--- src/rtl/weight_fifo_in_ctrl.sv ---
`default_nettype none
// ============================================================================
// Module      : weight_fifo_in_ctrl
// Description : Write-side controller for the weight FIFO bank. Loads one
//               tile of SYS_ROW rows into FIFO_WIDTH parallel lanes, tracks
//               occupancy, and pulses out_en once a full tile is resident.
// Revision    : 1.0 - initial release
// ============================================================================
module weight_fifo_in_ctrl #(
  parameter int SYS_ROW    = 16,
  parameter int FIFO_WIDTH = 16,
  parameter int FIFO_DEPTH = 16
) (
  input  logic                          clk_i,
  input  logic                          rstn_i,
  input  logic                          start_i,
  input  logic                          in_valid_i,
  output logic                          in_ready_o,
  input  logic                          fifo_pop_i,
  output logic [FIFO_WIDTH-1:0]         fifo_wen_o,
  output logic [$clog2(FIFO_DEPTH):0]   occ_o,
  output logic                          full_o,
  output logic                          empty_o,
  output logic                          out_en_o,
  output logic                          busy_o,
  output logic                          err_o
);

  localparam int OCC_W = $clog2(FIFO_DEPTH) + 1;
  localparam int CNT_W = $clog2(SYS_ROW) + 1;

  localparam logic [OCC_W-1:0] DEPTH_V    = OCC_W'(FIFO_DEPTH);
  localparam logic [CNT_W-1:0] LAST_ROW_V = CNT_W'(SYS_ROW - 1);

  typedef enum logic [1:0] {
    S_IDLE   = 2'd0,
    S_FILL   = 2'd1,
    S_LOADED = 2'd2
  } state_t;

  state_t           state_q, state_d;
  logic [CNT_W-1:0] row_cnt_q, row_cnt_d;
  logic [OCC_W-1:0] occ_q, occ_d;
  logic             err_q, err_d;

  logic             push;
  logic             pop_eff;
  logic             in_ready;

  // Handshake and write-enable decode; a pop never frees a slot in the same cycle.
  always_comb begin
    in_ready = (state_q == S_FILL) && (occ_q < DEPTH_V);
    push     = (state_q == S_FILL) && in_valid_i && in_ready;
    pop_eff  = fifo_pop_i && (occ_q != '0);
  end

  // Next-state, row counter, occupancy and sticky error logic.
  always_comb begin
    state_d   = state_q;
    row_cnt_d = row_cnt_q;
    occ_d     = occ_q;
    err_d     = err_q;

    case (state_q)
      S_IDLE: begin
        if (start_i) begin
          state_d   = S_FILL;
          row_cnt_d = '0;
        end
      end
      S_FILL: begin
        if (push) begin
          if (row_cnt_q == LAST_ROW_V) begin
            state_d   = S_LOADED;
            row_cnt_d = '0;
          end else begin
            row_cnt_d = row_cnt_q + CNT_W'(1);
          end
        end
      end
      S_LOADED: begin
        // A start seen here is dropped; the source reissues it once idle.
        state_d = S_IDLE;
      end
      default: begin
        state_d   = S_IDLE;
        row_cnt_d = '0;
      end
    endcase

    case ({push, pop_eff})
      2'b10:   occ_d = occ_q + OCC_W'(1);
      2'b01:   occ_d = occ_q - OCC_W'(1);
      default: occ_d = occ_q;
    endcase

    // Protocol violations: start while busy, or pop from an empty FIFO.
    if ((start_i && (state_q != S_IDLE)) || (fifo_pop_i && (occ_q == '0))) begin
      err_d = 1'b1;
    end
  end

  // State registers with synchronous active-low reset.
  always_ff @(posedge clk_i) begin
    if (!rstn_i) begin
      state_q   <= S_IDLE;
      row_cnt_q <= '0;
      occ_q     <= '0;
      err_q     <= 1'b0;
    end else begin
      state_q   <= state_d;
      row_cnt_q <= row_cnt_d;
      occ_q     <= occ_d;
      err_q     <= err_d;
    end
  end

  // Output decode.
  always_comb begin
    in_ready_o = in_ready;
    fifo_wen_o = {FIFO_WIDTH{push}};
    occ_o      = occ_q;
    full_o     = (occ_q == DEPTH_V);
    empty_o    = (occ_q == '0);
    out_en_o   = (state_q == S_LOADED);
    busy_o     = (state_q != S_IDLE);
    err_o      = err_q;
  end

endmodule
`default_nettype wire

--- config.mk ---
export PLATFORM = ihp-sg13g2
export DESIGN_NAME = weight_fifo_in_ctrl
export DESIGN_NICKNAME = d
export VERILOG_FILES = /design/src/rtl/weight_fifo_in_ctrl.sv
export SDC_FILE = /design/constraint.sdc
export NUM_CORES = 1
export LEC_CHECK = 0
export ABC_AREA = 1
export BUFFER_PORTS_ARGS = -buffer_cell sg13g2_buf_2
export CORE_MARGIN = 25
export CORE_UTILIZATION = 24
export CTS_CLUSTER_SIZE = 4
export DETAILED_ROUTE_END_ITERATION = 6
export PLACE_DENSITY = 0.42
export SYNTH_ARGS = -nofsm -noshare
export SYNTH_HDL_FRONTEND = slang
export SYNTH_SLANG_ARGS = --single-unit
--- constraint.sdc ---
create_clock -name clk_i -period 1.5 [get_ports clk_i]
set_clock_uncertainty 0.15 [all_clocks]
set_input_delay 0.3 -clock clk_i [delete_from_list [all_inputs] [get_ports clk_i]]
set_output_delay 0.3 -clock clk_i [all_outputs]
set_load 0.005 [all_outputs]
## After elaboration in Yosys (flattened, before gate mapping)

Cells that the tools add are included.

- Bits in registers: 13
- Input bits: 5
- Output and inout port bits: 27
- Word-level logic and storage cells: 41

- Add/subtract/negate cells: 3
- Order comparisons: 1
- Eq/ne operators: 9
- Muxes and demuxes: 9
- Bitwise operators: 1
- Reductions and logical operators: 14

Operator list:

| operator | number |
|---|---|
| two-way mux 5 bit | 3 |
| case mux 5 bit (3 select lines) | 1 |
| adder 5 x 1 -> 5 bit (second input constant) | 2 |
| case mux 5 bit (2 select lines) | 1 |
| logical AND 1 bit | 6 |
| two-way mux 2 bit | 3 |
| AND reduction 3 bit | 2 |
| == test 5 x 4 -> 1 bit (second input constant) | 1 |
| == test 5 bit (second input constant) | 1 |
| logical NOT 5 bit | 1 |
| less-than comparator 5 bit (second input constant) | 1 |
| nonzero test 5 bit | 1 |
| subtractor 5 x 1 -> 5 bit (second input constant) | 1 |
| == test 2 x 1 -> 1 bit (second input constant) | 2 |
| == test 2 bit (second input constant) | 2 |
| inequality test 2 bit (second input constant) | 2 |
| case mux 2 bit (2 select lines) | 1 |
| nonzero test 2 bit | 2 |
| logical NOT 2 bit | 1 |
| inequality test 2 x 1 -> 1 bit (second input constant) | 1 |
| logical OR 1 bit | 1 |
| NOT 1 bit | 1 |

## Logic depth before layout (Yosys ltp)

Gate-level depths: netlist (run 1).

- Depth in word-level cells: 5
- Depth in mapped cells: 13
- Gate-level depth less buffers: 12

## Worst setup path after synthesis (run 1)

OpenSTA, ideal clock, no wires.

- Path type: register to register
- Start point: register state_q[1]
- End point: register occ_q[4], in the netlist occ_o[4]
- Library setup time: 0.129 ns
- Arrival: 0.986 ns
- Required time: 1.221 ns
- Path slack: 0.235 ns
- Stages on the path, launching flop included: 12
- Buffers on the path: 0
- Clock period less this slack: 1.265 ns
- Cells stage by stage: dfrbpq_1 inv_4 nand2_2 nor2_2 nand2_2 inv_1 nand2_1 nand2_2 nand3_1 nor2_1 nor3_1 nor3_1

- Word-level cells in the longest chain between the ends: 5
- Elaborated cells between the ends (all ways): 8
- Those cells by class: eq/ne: 3; mux: 1; reduce/logical: 4

Ends and longest elaborated chain:

| what | line | RTL |
|---|---|---|
| start: declaration | 41 | `state_t state_q, state_d;` |
| start signal: assignment | 111 | `state_q <= state_d;` |
| == test 2 x 1 -> 1 bit * | 52 | `in_ready = (state_q == S_FILL) && (occ_q < DEPTH_V);` |
| logical AND 1 bit * | 52 |  |
| named net in_ready_o | 18 | `output logic in_ready_o,` |
| logical AND 1 bit * | 53 | `push = (state_q == S_FILL) && in_valid_i && in_ready;` |
| named net push | 46 | `logic push;` |
| == test 2 x 1 -> 1 bit or == test 2 bit (tied branches) | 91 | `case ({push, pop_eff})` |
| case mux 5 bit (2 select lines) or nonzero test 2 bit (tied branches) | - |  |
| end signal: assignment | 108 | `occ_q <= '0;` |
| end signal: assignment | 113 | `occ_q <= occ_d;` |
| end: declaration | 43 | `logic [OCC_W-1:0] occ_q, occ_d;` |

The timed path passes the listed nets; every way through them passes the cells marked *.
A chain may end at the register's enable or synchronous reset.

## Worst setup path after layout (run 1)

- Start point: register occ_q[3], in the netlist occ_o[3]
- End point: register occ_q[2], in the netlist occ_o[2]

- Word-level cells in the longest chain between the ends: 5
- Elaborated cells between the ends (all ways): 9
- Those cells by class: order compare: 1; eq/ne: 2; mux: 1; reduce/logical: 5

Ends and longest elaborated chain:

| what | line |
|---|---|
| less-than comparator 5 bit | 52 |
| logical AND 1 bit | 52 |
| logical AND 1 bit | 53 |
| == test 2 x 1 -> 1 bit or == test 2 bit (tied branches) | 91 |
| case mux 5 bit (2 select lines) or nonzero test 2 bit (tied branches) | - |

Parallel ways exist; a longest one is shown, timed or not.

==> results.yml, run 1 <==
sta:
  max-slew-margin-rel_pct: 92.0
  fanout_violations: 0
  min_period_ps: 1370
  fmax_mhz: 728
  rsz0062_at_grt: "no"
  slew_viol_final: 0
  finalSetupTns_ps: 0
  setup_violations: 0
  worst_pin_slew_ps: 201
  fin_crit_sh_pct: 91.6
  finalHoldViolCount: 0
clock_network:
  cts_buffers: 3
  htree_num_levels: 1
  clock-sinks: 13
  tritoncts: "built"
  cts-root-buf: "buf_4"
  cts-hold-fix-buffers: 0
  cts_buffer_depth: 2
  clkTransAtPathRegs_ps: 50
  clock_latency_ps: 180
floorplanning:
  tap_cells: 0
  io_pins: 32
  start_util_pct: 25.4
  rows: 20
  die_area_sq_um: 16800
  die_x_microns: 130
  die_h_microns: 130
  core_area_sq_um: 5990
critical_path:
  required_ps: 1420
  reg2reg_slack_ps: 130
  end_kind: "flip-flop"
  critPathKind: "flip-flop to flip-flop"
  crit_fanout: 5
  timing.critical_path.mode_cell: "nand3_1"
  arrival_ps: 1290
  max_stage_delay_ps: 200
  worst_setup_path_start_kind: "flip-flop"
  slowest_stage: "dfrbpq_1"
  reg2reg_depth: 9
  worstPathCellList: "nor2_1 -> nand3_1 -> nand3_1 -> buf_1 -> nand2b_1 -> nand3_1 -> inv_1 -> nor3_1 -> nor2_1"
grt:
  grt_pass1_vias: 730
  grtUsageTotal_pct: 2.59
  grt_start_max_net_pins: 9
  antenna_found_initial: 0
  grt_pass1_wl_microns: 4820
  grt_overflow: 0
layout:
  n_fill_cell: 433
  multiInputGateArea_sq_um: 655
  nNetsFinal: 161
  area_delta_synth_final_pct: 22.5
  final_cell_mix: "buf_2 (33), nor2_1 (16), inv_1 (15), dfrbpq_1 (13), tiehi (13)"
  utilization_pct: 31.2
  n_antenna_cell: 0
  seqCellArea_sq_um: 637
  layout-drive-gt1-share_pct: 32.3
  final_common_cell: "buf_2"
synth:
  yosysTopAreaCell: "dfrbpq_1"
  ys_seq_elements: 13
  ys_types: 22
  synthCells: 118
  syn_avg_cell_area_sq_um: 12.9
  synth_area_sq_um: 1520
  netlist.area_leader.share_pct: 41.8
  synthTopCellsByArea: "dfrbpq_1 (42%), buf_1 (7.6%), nor2_1 (7.6%), a21oi_1 (6.6%), inv_1 (5.4%)"
  synth-warning-count: 1
  synth-seq-area-share_pct: 41.8
drt:
  drt_wl_total_microns: 3200
  vias: 744
  drtIter0Drc: 24
  first_pass_iters: 4
  ant_nets: 0
  drt-wirelength-per-cell_microns: 20.7
  drc: 0
  viasPerCell: 4.80
power:
  p_leak_uw: 0.260
  vdd_ir_drop_max_mv: 6.69
  power_density_nw_per_um2: 724
place:
  numPortBuffers: 31
  place_hpwl_microns: 2760
  finalWeightedCongestion: 0.466
hold_path:
  hold_path_class: "flip-flop to flip-flop"
  whs_path_depth: 1
job:
  maxCapViolations: 0
status:
  status: "complete, no violations"
-- final cells by class --
class / instances / share of cell area, %
clock inverter: 1 / 0.292
tie: 13 / 5.06
sequential: 13 / 34.1
clock buffer: 3 / 2.33
inverter: 16 / 5.06
timing repair buffer: 38 / 18.0
multi-input combinational: 71 / 35.1
-- synthesized netlist by cell type, drive strengths merged --
library cell	n
a21oi	12
nor2b	5
nor2	17
a221oi	1
nand2b	3
tiehi	1
xnor2	2
inv	16
a22oi	1
nor3	6
o21ai	5
buf	17
dfrbpq	13
nand2	13
nand3	6
-- power by group --
part	switching [uW]	internal [uW]
clock network	78.5	76.0
registers	33.2	568
logic	326	269
total	438	913
-- repair_timing --
action,in CTS,in global routing
setup buffers,0,1
resized for setup,0,3
setup endpoints to repair,0,18
-- worst max-delay path, delay by kind of cell, from the launching register on --
kind	cells	cell delay, ps
buffers and inverters	2	160
AND/OR/NAND/NOR	7	750
flip-flops	1	200
-- worst paths after layout --
path           startpoint           end
min reg2reg  row_cnt_q[4]  row_cnt_q[4]
max reg2reg      occ_o[3]      occ_o[2]
max              occ_o[3]      occ_o[2]
min          row_cnt_q[4]  row_cnt_q[4]
-- routing by layer --
metal / global-route usage [%] / wire length [microns] / part of all wire (%)
Metal5: 0 / 0 / 0
Metal4: 0 / 0 / 0
Metal3: 3.90 / 1220 / 38
Metal2: 6.78 / 1980 / 62
-- sequential cells by signal (all words and copies together) (netlist names) --
register,cells
occ_o,5
row_cnt_q,5
state_q,2
err_o,1
-- kinds of logic (layout without fill, tap and decap cells) --
logic type / Yosys count / count (layout) / synth area share [%]
AO/OA/AOI/OAI: 19 / 19 / 12.2
flip-flops: 13 / 13 / 41.8
AND/OR/NAND/NOR: 50 / 50 / 29.0
buffers and inverters: 33 / 58 / 14.7
other: 1 / 13 / 0.477
XOR/XNOR: 2 / 2 / 1.91
-- per-stage QoR --
| step | worst slack [ps] | hold slack [ps] | cells | total power, uW | instance area [sq um] |
|---|---|---|---|---|---|
| floorplan | 235 | 107 | 130 | 1010 | 1610 |
| global placement | 122 | 126 | 150 | 1210 | 1800 |
| detailed placement | 87.5 | 123 | 150 | 1210 | 1800 |
| CTS | 8.25 | 138 | 154 | 1370 | 1850 |
| global route | 2.11 | 151 | 155 | 1460 | 1870 |
| finish | 127 | 135 | 155 | 1350 | 1870 |
No activity file was read; power rests on OpenSTA's default activity.
==> inputs of run 2 (changes only) <==
Settings changed: CORE_ASPECT_RATIO set to 0.75.
==> run 2 against run 1 <==
Effect of this change:
- setup slack got worse by 9.5 ps
- cell count rose by 1.9%
- maximum frequency fell by 0.69%
- count of clock-buffer cells in the layout did not move
- sequential share of layout area fell by 0.75 points
- critical endpoint is now fifo_wen_o[4]
- non-clock buffer count rose by 3
- highest routed layer is now Metal4
- critical path depth fell by 1
- clock power barely moved
- critical path type is now flip-flop to primary output
==> results.yml, run 2 (synthesized netlist as in run 1, its figures left out) <==
layout:
  n_fill_cell: 407
  nNetsFinal: 164
  final_cell_mix: "buf_2 (33), nor2_1 (15), inv_1 (15), tiehi (13), dfrbpq_1 (12)"
  design_area_sq_um: 1910
  layout-drive-gt1-share_pct: 33.5
  area_delta_synth_final_pct: 25.6
  instances_no_fill: 158
  final_common_cell: "buf_2"
  n_antenna_cell: 0
sta:
  fanout_violations: 0
  finalHoldViolCount: 0
  setup_violations: 0
  rsz0062_at_grt: "no"
  worst_pin_slew_ps: 163
  fin_crit_sh_pct: 92.2
  max-slew-margin-rel_pct: 93.5
  finalSetupTns_ps: 0
  slew_viol_final: 0
  min_period_ps: 1380
  fmax_mhz: 723
place:
  finalWeightedCongestion: 0.495
  placed_area_sq_um: 1810
  place_hpwl_microns: 2780
  numPortBuffers: 31
  dpl.cell_count: 149
hold_path:
  min-delay-start: "row_cnt_q[4]"
  whs_path_depth: 1
  min_to: "row_cnt_q[4]"
  hold_path_class: "flip-flop to flip-flop"
critical_path:
  reg2reg_depth: 11
  arrival_ps: 930
  r2r_end: "occ_o[3]"
  end_kind: "primary output"
  worst_setup_path_start_kind: "flip-flop"
  cp_top_family: "buffers and inverters"
  worstPathCellList: "inv_4 -> nand2_2 -> nor2_2 -> nand2_2 -> inv_4 -> buf_2 -> buf_8 -> buf_2"
  max_stage_delay_ps: 200
  required_ps: 1050
  slowest_stage: "dfrbpq_1"
  reg2reg_from: "occ_o[1]"
  reg2reg_slack_ps: 120
  worst-path-buf-inv: 5
  critPathKind: "flip-flop to primary output"
  crit_fanout: 8
status:
  status: "complete, no violations"
drt:
  dr_wl_metal3_microns: 1340
  drtIter0Drc: 27
  metal4WireLength_microns: 18
  drt-wirelength-per-cell_microns: 20.7
  ant_nets: 0
  vias: 778
  first_pass_iters: 4
  wl_metal2_microns: 1910
  drc: 0
  drt_wl_total_microns: 3270
  viasPerCell: 4.92
clock_network:
  tritoncts: "built"
  cts_buffers: 3
  clock_latency_ps: 180
  clkTransAtPathRegs_ps: 50
  cts-root-buf: "buf_4"
  cts_buffer_depth: 2
  cts-hold-fix-buffers: 0
  htree_num_levels: 1
  clock-sinks: 13
floorplanning:
  die_h_microns: 119
  start_util_pct: 26.0
  tap_cells: 0
  io_pins: 32
  die_area_sq_um: 16900
  core_area_sq_um: 5860
  die_x_microns: 142
  rows: 17
grt:
  antenna_found_initial: 0
  grt_pass1_vias: 764
  grtUsageTotal_pct: 2.68
  grt_overflow: 0
  grt_start_max_net_pins: 9
  grt_pass1_wl_microns: 4870
power:
  p_leak_uw: 0.253
  power_density_nw_per_um2: 726
  vdd_ir_drop_max_mv: 3.24
job:
  maxCapViolations: 0
## run 2: cell count changes in the layout (fill, tap and decap cells not counted), sizes merged
cell and change:
buf +3
## run 2: per-stage QoR
step | total power [uW] | util [%] | worst slack (ps) | hold WS, ps
detailed placement | 1210 | 30.9 | 46.3 | 124
global route | 1490 | 32.6 | 10.1 | 153
floorplan | 1010 | - | 235 | 107
finish | 1390 | 32.6 | 117 | 132
global placement | 1210 | 30.9 | 96.0 | 123
CTS | 1370 | 31.8 | 29.7 | 139
## run 2: final cells by class
cell class,instances,area (sq um),share of cell area [%]
timing repair buffer,41,374,19.5
tie,13,94.3,4.93
sequential,13,639,33.4
clock buffer,3,43.5,2.28
inverter,16,98.0,5.12
clock inverter,1,5.44,0.285
multi-input combinational,71,659,34.4
## run 2: how the worst max path moves through the flow
stage | start | endpoint | slack, ps | cells past startpoint
after floorplan | state_q[1] | occ_o[4] | 230 | 11
after global placement | occ_o[4] | occ_o[3] | 100 | 10
after detailed placement | occ_o[4] | occ_o[3] | 50 | 10
after CTS | occ_o[4] | occ_o[3] | 30 | 10
after global routing | occ_o[1] | occ_o[3] | 10 | 11
final | state_q[1] | fifo_wen_o[4] | 120 | 8
## run 2: power breakdown
group	internal (uW)	switching (uW)	total [uW]
registers	569	34.9	604
clock network	75.9	77.1	153
logic	290	341	631
total	935	453	1390
## run 2: per-layer routing
layer   vias to the layer above  share of wire (%)  GRT usage (%)
Metal1                      437                  -              -
Metal2                      333                 59           6.92
Metal3                        8                 41           4.11
Metal4                        0               0.55              0
Metal5                        -                  0              0
## run 2: what timing repair did
item                       in CTS  in global routing
setup buffers                   0                  5
resized for setup               2                  3
pin swaps                       0                  3
setup endpoints to repair       8                 12
==> inputs of run 3 (changes only) <==
Settings changed: ABC_AREA 1 to 0, CTS_CLUSTER_DIAMETER set to 40.
==> run 3 against run 2 <==
Effect of this change:
- register-to-register slack better by 160 ps
- first-iteration DRC count down 11%
- critical path type is now input pin to primary output
- total power decreased by 24%
- count of clock-buffer cells in the layout is the same
- maximum frequency rose by 0.64%
- largest cell class unchanged
- routed wire length grew 5.8%
- combinational power down 49%
- synthesized cell count fell by 8.5%
- hold slack improved by 8.9 ps
- final area unchanged
- critical endpoint unchanged
==> results.yml, run 3 <==
status:
  status: "complete, no violations"
synth:
  ys_types: 29
  synth_area_sq_um: 1550
  synth-seq-area-share_pct: 41.2
  yosysTopAreaCell: "dfrbpq_1"
  ys_seq_elements: 13
  synthTopCellsByArea: "dfrbpq_1 (41%), buf_1 (8.0%), mux2_1 (4.7%), nor2_1 (4.2%), a21oi_1 (3.5%)"
  synthCells: 108
  yosys-top-cells-count: "buf_1 (17), dfrbpq_1 (13), inv_1 (9), nor2_1 (9), a21oi_1 (6)"
  netlist.area_leader.share_pct: 41.2
  yosysMostFrequentCell: "buf_1"
  syn_avg_cell_area_sq_um: 14.3
  synthFlopType: "dfrbpq_1"
  synth-warning-count: 1
layout:
  nNetsFinal: 153
  n_antenna_cell: 0
  final_cell_mix: "buf_2 (32), dfrbpq_1 (13), tiehi (13), inv_1 (10), nor2_1 (9)"
  utilization_pct: 30.5
  area_delta_synth_final_pct: 23.6
  instances_no_fill: 147
  layout-drive-gt1-share_pct: 29.3
  final_common_cell: "buf_2"
critical_path:
  worst_setup_path_start_kind: "input pin"
  reg2reg_depth: 5
  timing.critical_path.mode_cell: "buf_2"
  cp_top_family: "buffers and inverters"
  max_stage_delay_ps: 130
  crit_fanout: 8
  slowest_stage: "nor2b_1"
  critPathKind: "input pin to primary output"
  worst-path-buf-inv: 5
  worstPathCellList: "buf_2 -> nor2b_1 -> nand2_2 -> inv_1 -> buf_8 -> buf_2 -> buf_2"
  r2r_end: "occ_o[3]"
  required_ps: 1050
  reg2reg_from: "state_q[0]"
  end_kind: "primary output"
  crit_end: "fifo_wen_o[4]"
  arrival_ps: 920
  reg2reg_slack_ps: 280
  cp.depth: 7
  startpoint: "in_valid_i"
hold_path:
  hold_path_class: "flip-flop to flip-flop"
  min-delay-start: "row_cnt_q[4]"
drt:
  drc: 0
  wl_metal2_microns: 2040
  viasPerCell: 5.38
  vias: 791
  metal4WireLength_microns: 33
  ant_nets: 0
  drt_wl_total_microns: 3460
  dr_wl_metal3_microns: 1390
  drtIter0Drc: 24
  drt-wirelength-per-cell_microns: 23.5
  first_pass_iters: 4
grt:
  grt_pass1_wl_microns: 4970
  grtUsageTotal_pct: 2.69
  grt_start_max_net_pins: 9
  grt_overflow: 0
  antenna_found_initial: 0
  grt_pass1_vias: 768
floorplanning:
  tap_cells: 0
  die_area_sq_um: 17100
  core_area_sq_um: 6270
  start_util_pct: 24.7
  die_h_microns: 120
  rows: 18
  die_x_microns: 143
  io_pins: 32
sta:
  rsz0062_at_grt: "no"
  slew_viol_final: 0
  setup_violations: 0
  fanout_violations: 0
  finalHoldViolCount: 0
  finalSetupTns_ps: 0
  max-slew-margin-rel_pct: 90.0
  min_period_ps: 1370
  fin_crit_sh_pct: 91.6
  fmax_mhz: 728
  worst_pin_slew_ps: 251
place:
  finalWeightedCongestion: 0.520
  dpl.cell_count: 142
  numPortBuffers: 31
  place_hpwl_microns: 2870
clock_network:
  clock_latency_ps: 180
  cts_buffer_depth: 2
  clkTransAtPathRegs_ps: 50
  tritoncts: "built"
  cts_buffers: 3
  htree_num_levels: 1
  cts-root-buf: "buf_4"
  clock-sinks: 13
power:
  vdd_ir_drop_max_mv: 1.93
  p_leak_uw: 0.278
  power_density_nw_per_um2: 555
  power.total_uw: 1060
job:
  maxCapViolations: 0
==> run 3: worst min path at each step <==
stage / cells after the start / end / slack, ps
2_1_floorplan: 1 / state_q[1] / 100
3_3_place_gp: 2 / row_cnt_q[4] / 130
3_5_place_dp: 1 / state_q[1] / 130
4_1_cts: 3 / row_cnt_q[4] / 150
5_1_grt: 3 / row_cnt_q[4] / 150
6_report: 1 / state_q[1] / 140
==> run 3: logic make-up (layout without fill, tap and decap cells) <==
family | after synthesis | in the layout | share of synthesized area, %
muxes | 4 | 4 | 4.69
buffers and inverters | 27 | 54 | 12.7
and+or+nand+nor | 45 | 45 | 28.6
AOI/OAI and AO/OA | 18 | 18 | 12.4
other | 1 | 13 | 0.469
DFF | 13 | 13 | 41.2
==> run 3: worst register-to-register path, stage delays in order, from the launching register on <==
cell and delay, ps:
dfrbpq_1 190, buf_1 120, nand2b_2 90, nor4_2 240, a22oi_1 160, mux2_1 160
==> run 3: where the power goes <==
group | internal [uW] | switching, uW | total (uW)
combinational | 163 | 157 | 320
sequential | 541 | 42.2 | 583
clock | 76.1 | 82.2 | 158
==> run 3: area by class of cell <==
| type | instances | area (sq um) |
|---|---|---|
| Tie cell | 13 | 94.3 |
| Multi-Input combinational cell | 67 | 711 |
| Inverter | 9 | 49.0 |
| Sequential cell | 13 | 637 |
| Fill cell | 443 | 4360 |
| Timing Repair Buffer | 41 | 372 |
| Clock inverter | 1 | 5.44 |
| Clock buffer | 3 | 43.5 |
==> run 3: metal layers <==
metal	up-vias	part of all wire (%)	GRT usage (%)
Metal5	-	0	0
Metal2	351	59	7.03
Metal1	434	-	-
Metal3	6	40	4.07
Metal4	0	0.95	0
==> run 3: through the flow <==
step / instance area [sq um] / setup slack (ps) / hold slack (ps)
after floorplan: 1630 / 231 / 103
after global placement: 1850 / 104 / 132
after detailed placement: 1850 / 87.8 / 134
after CTS: 1900 / 11.7 / 147
after global routing: 1910 / 40.6 / 154
final: 1910 / 126 / 141
==> run 3: what timing repair did <==
item                       in CTS  in global routing
hold buffers                    0                  0
gates resized for setup         0                  1
setup buffers                   0                  1
setup endpoints to repair       0                  8
hold endpoints to repair        0                  0
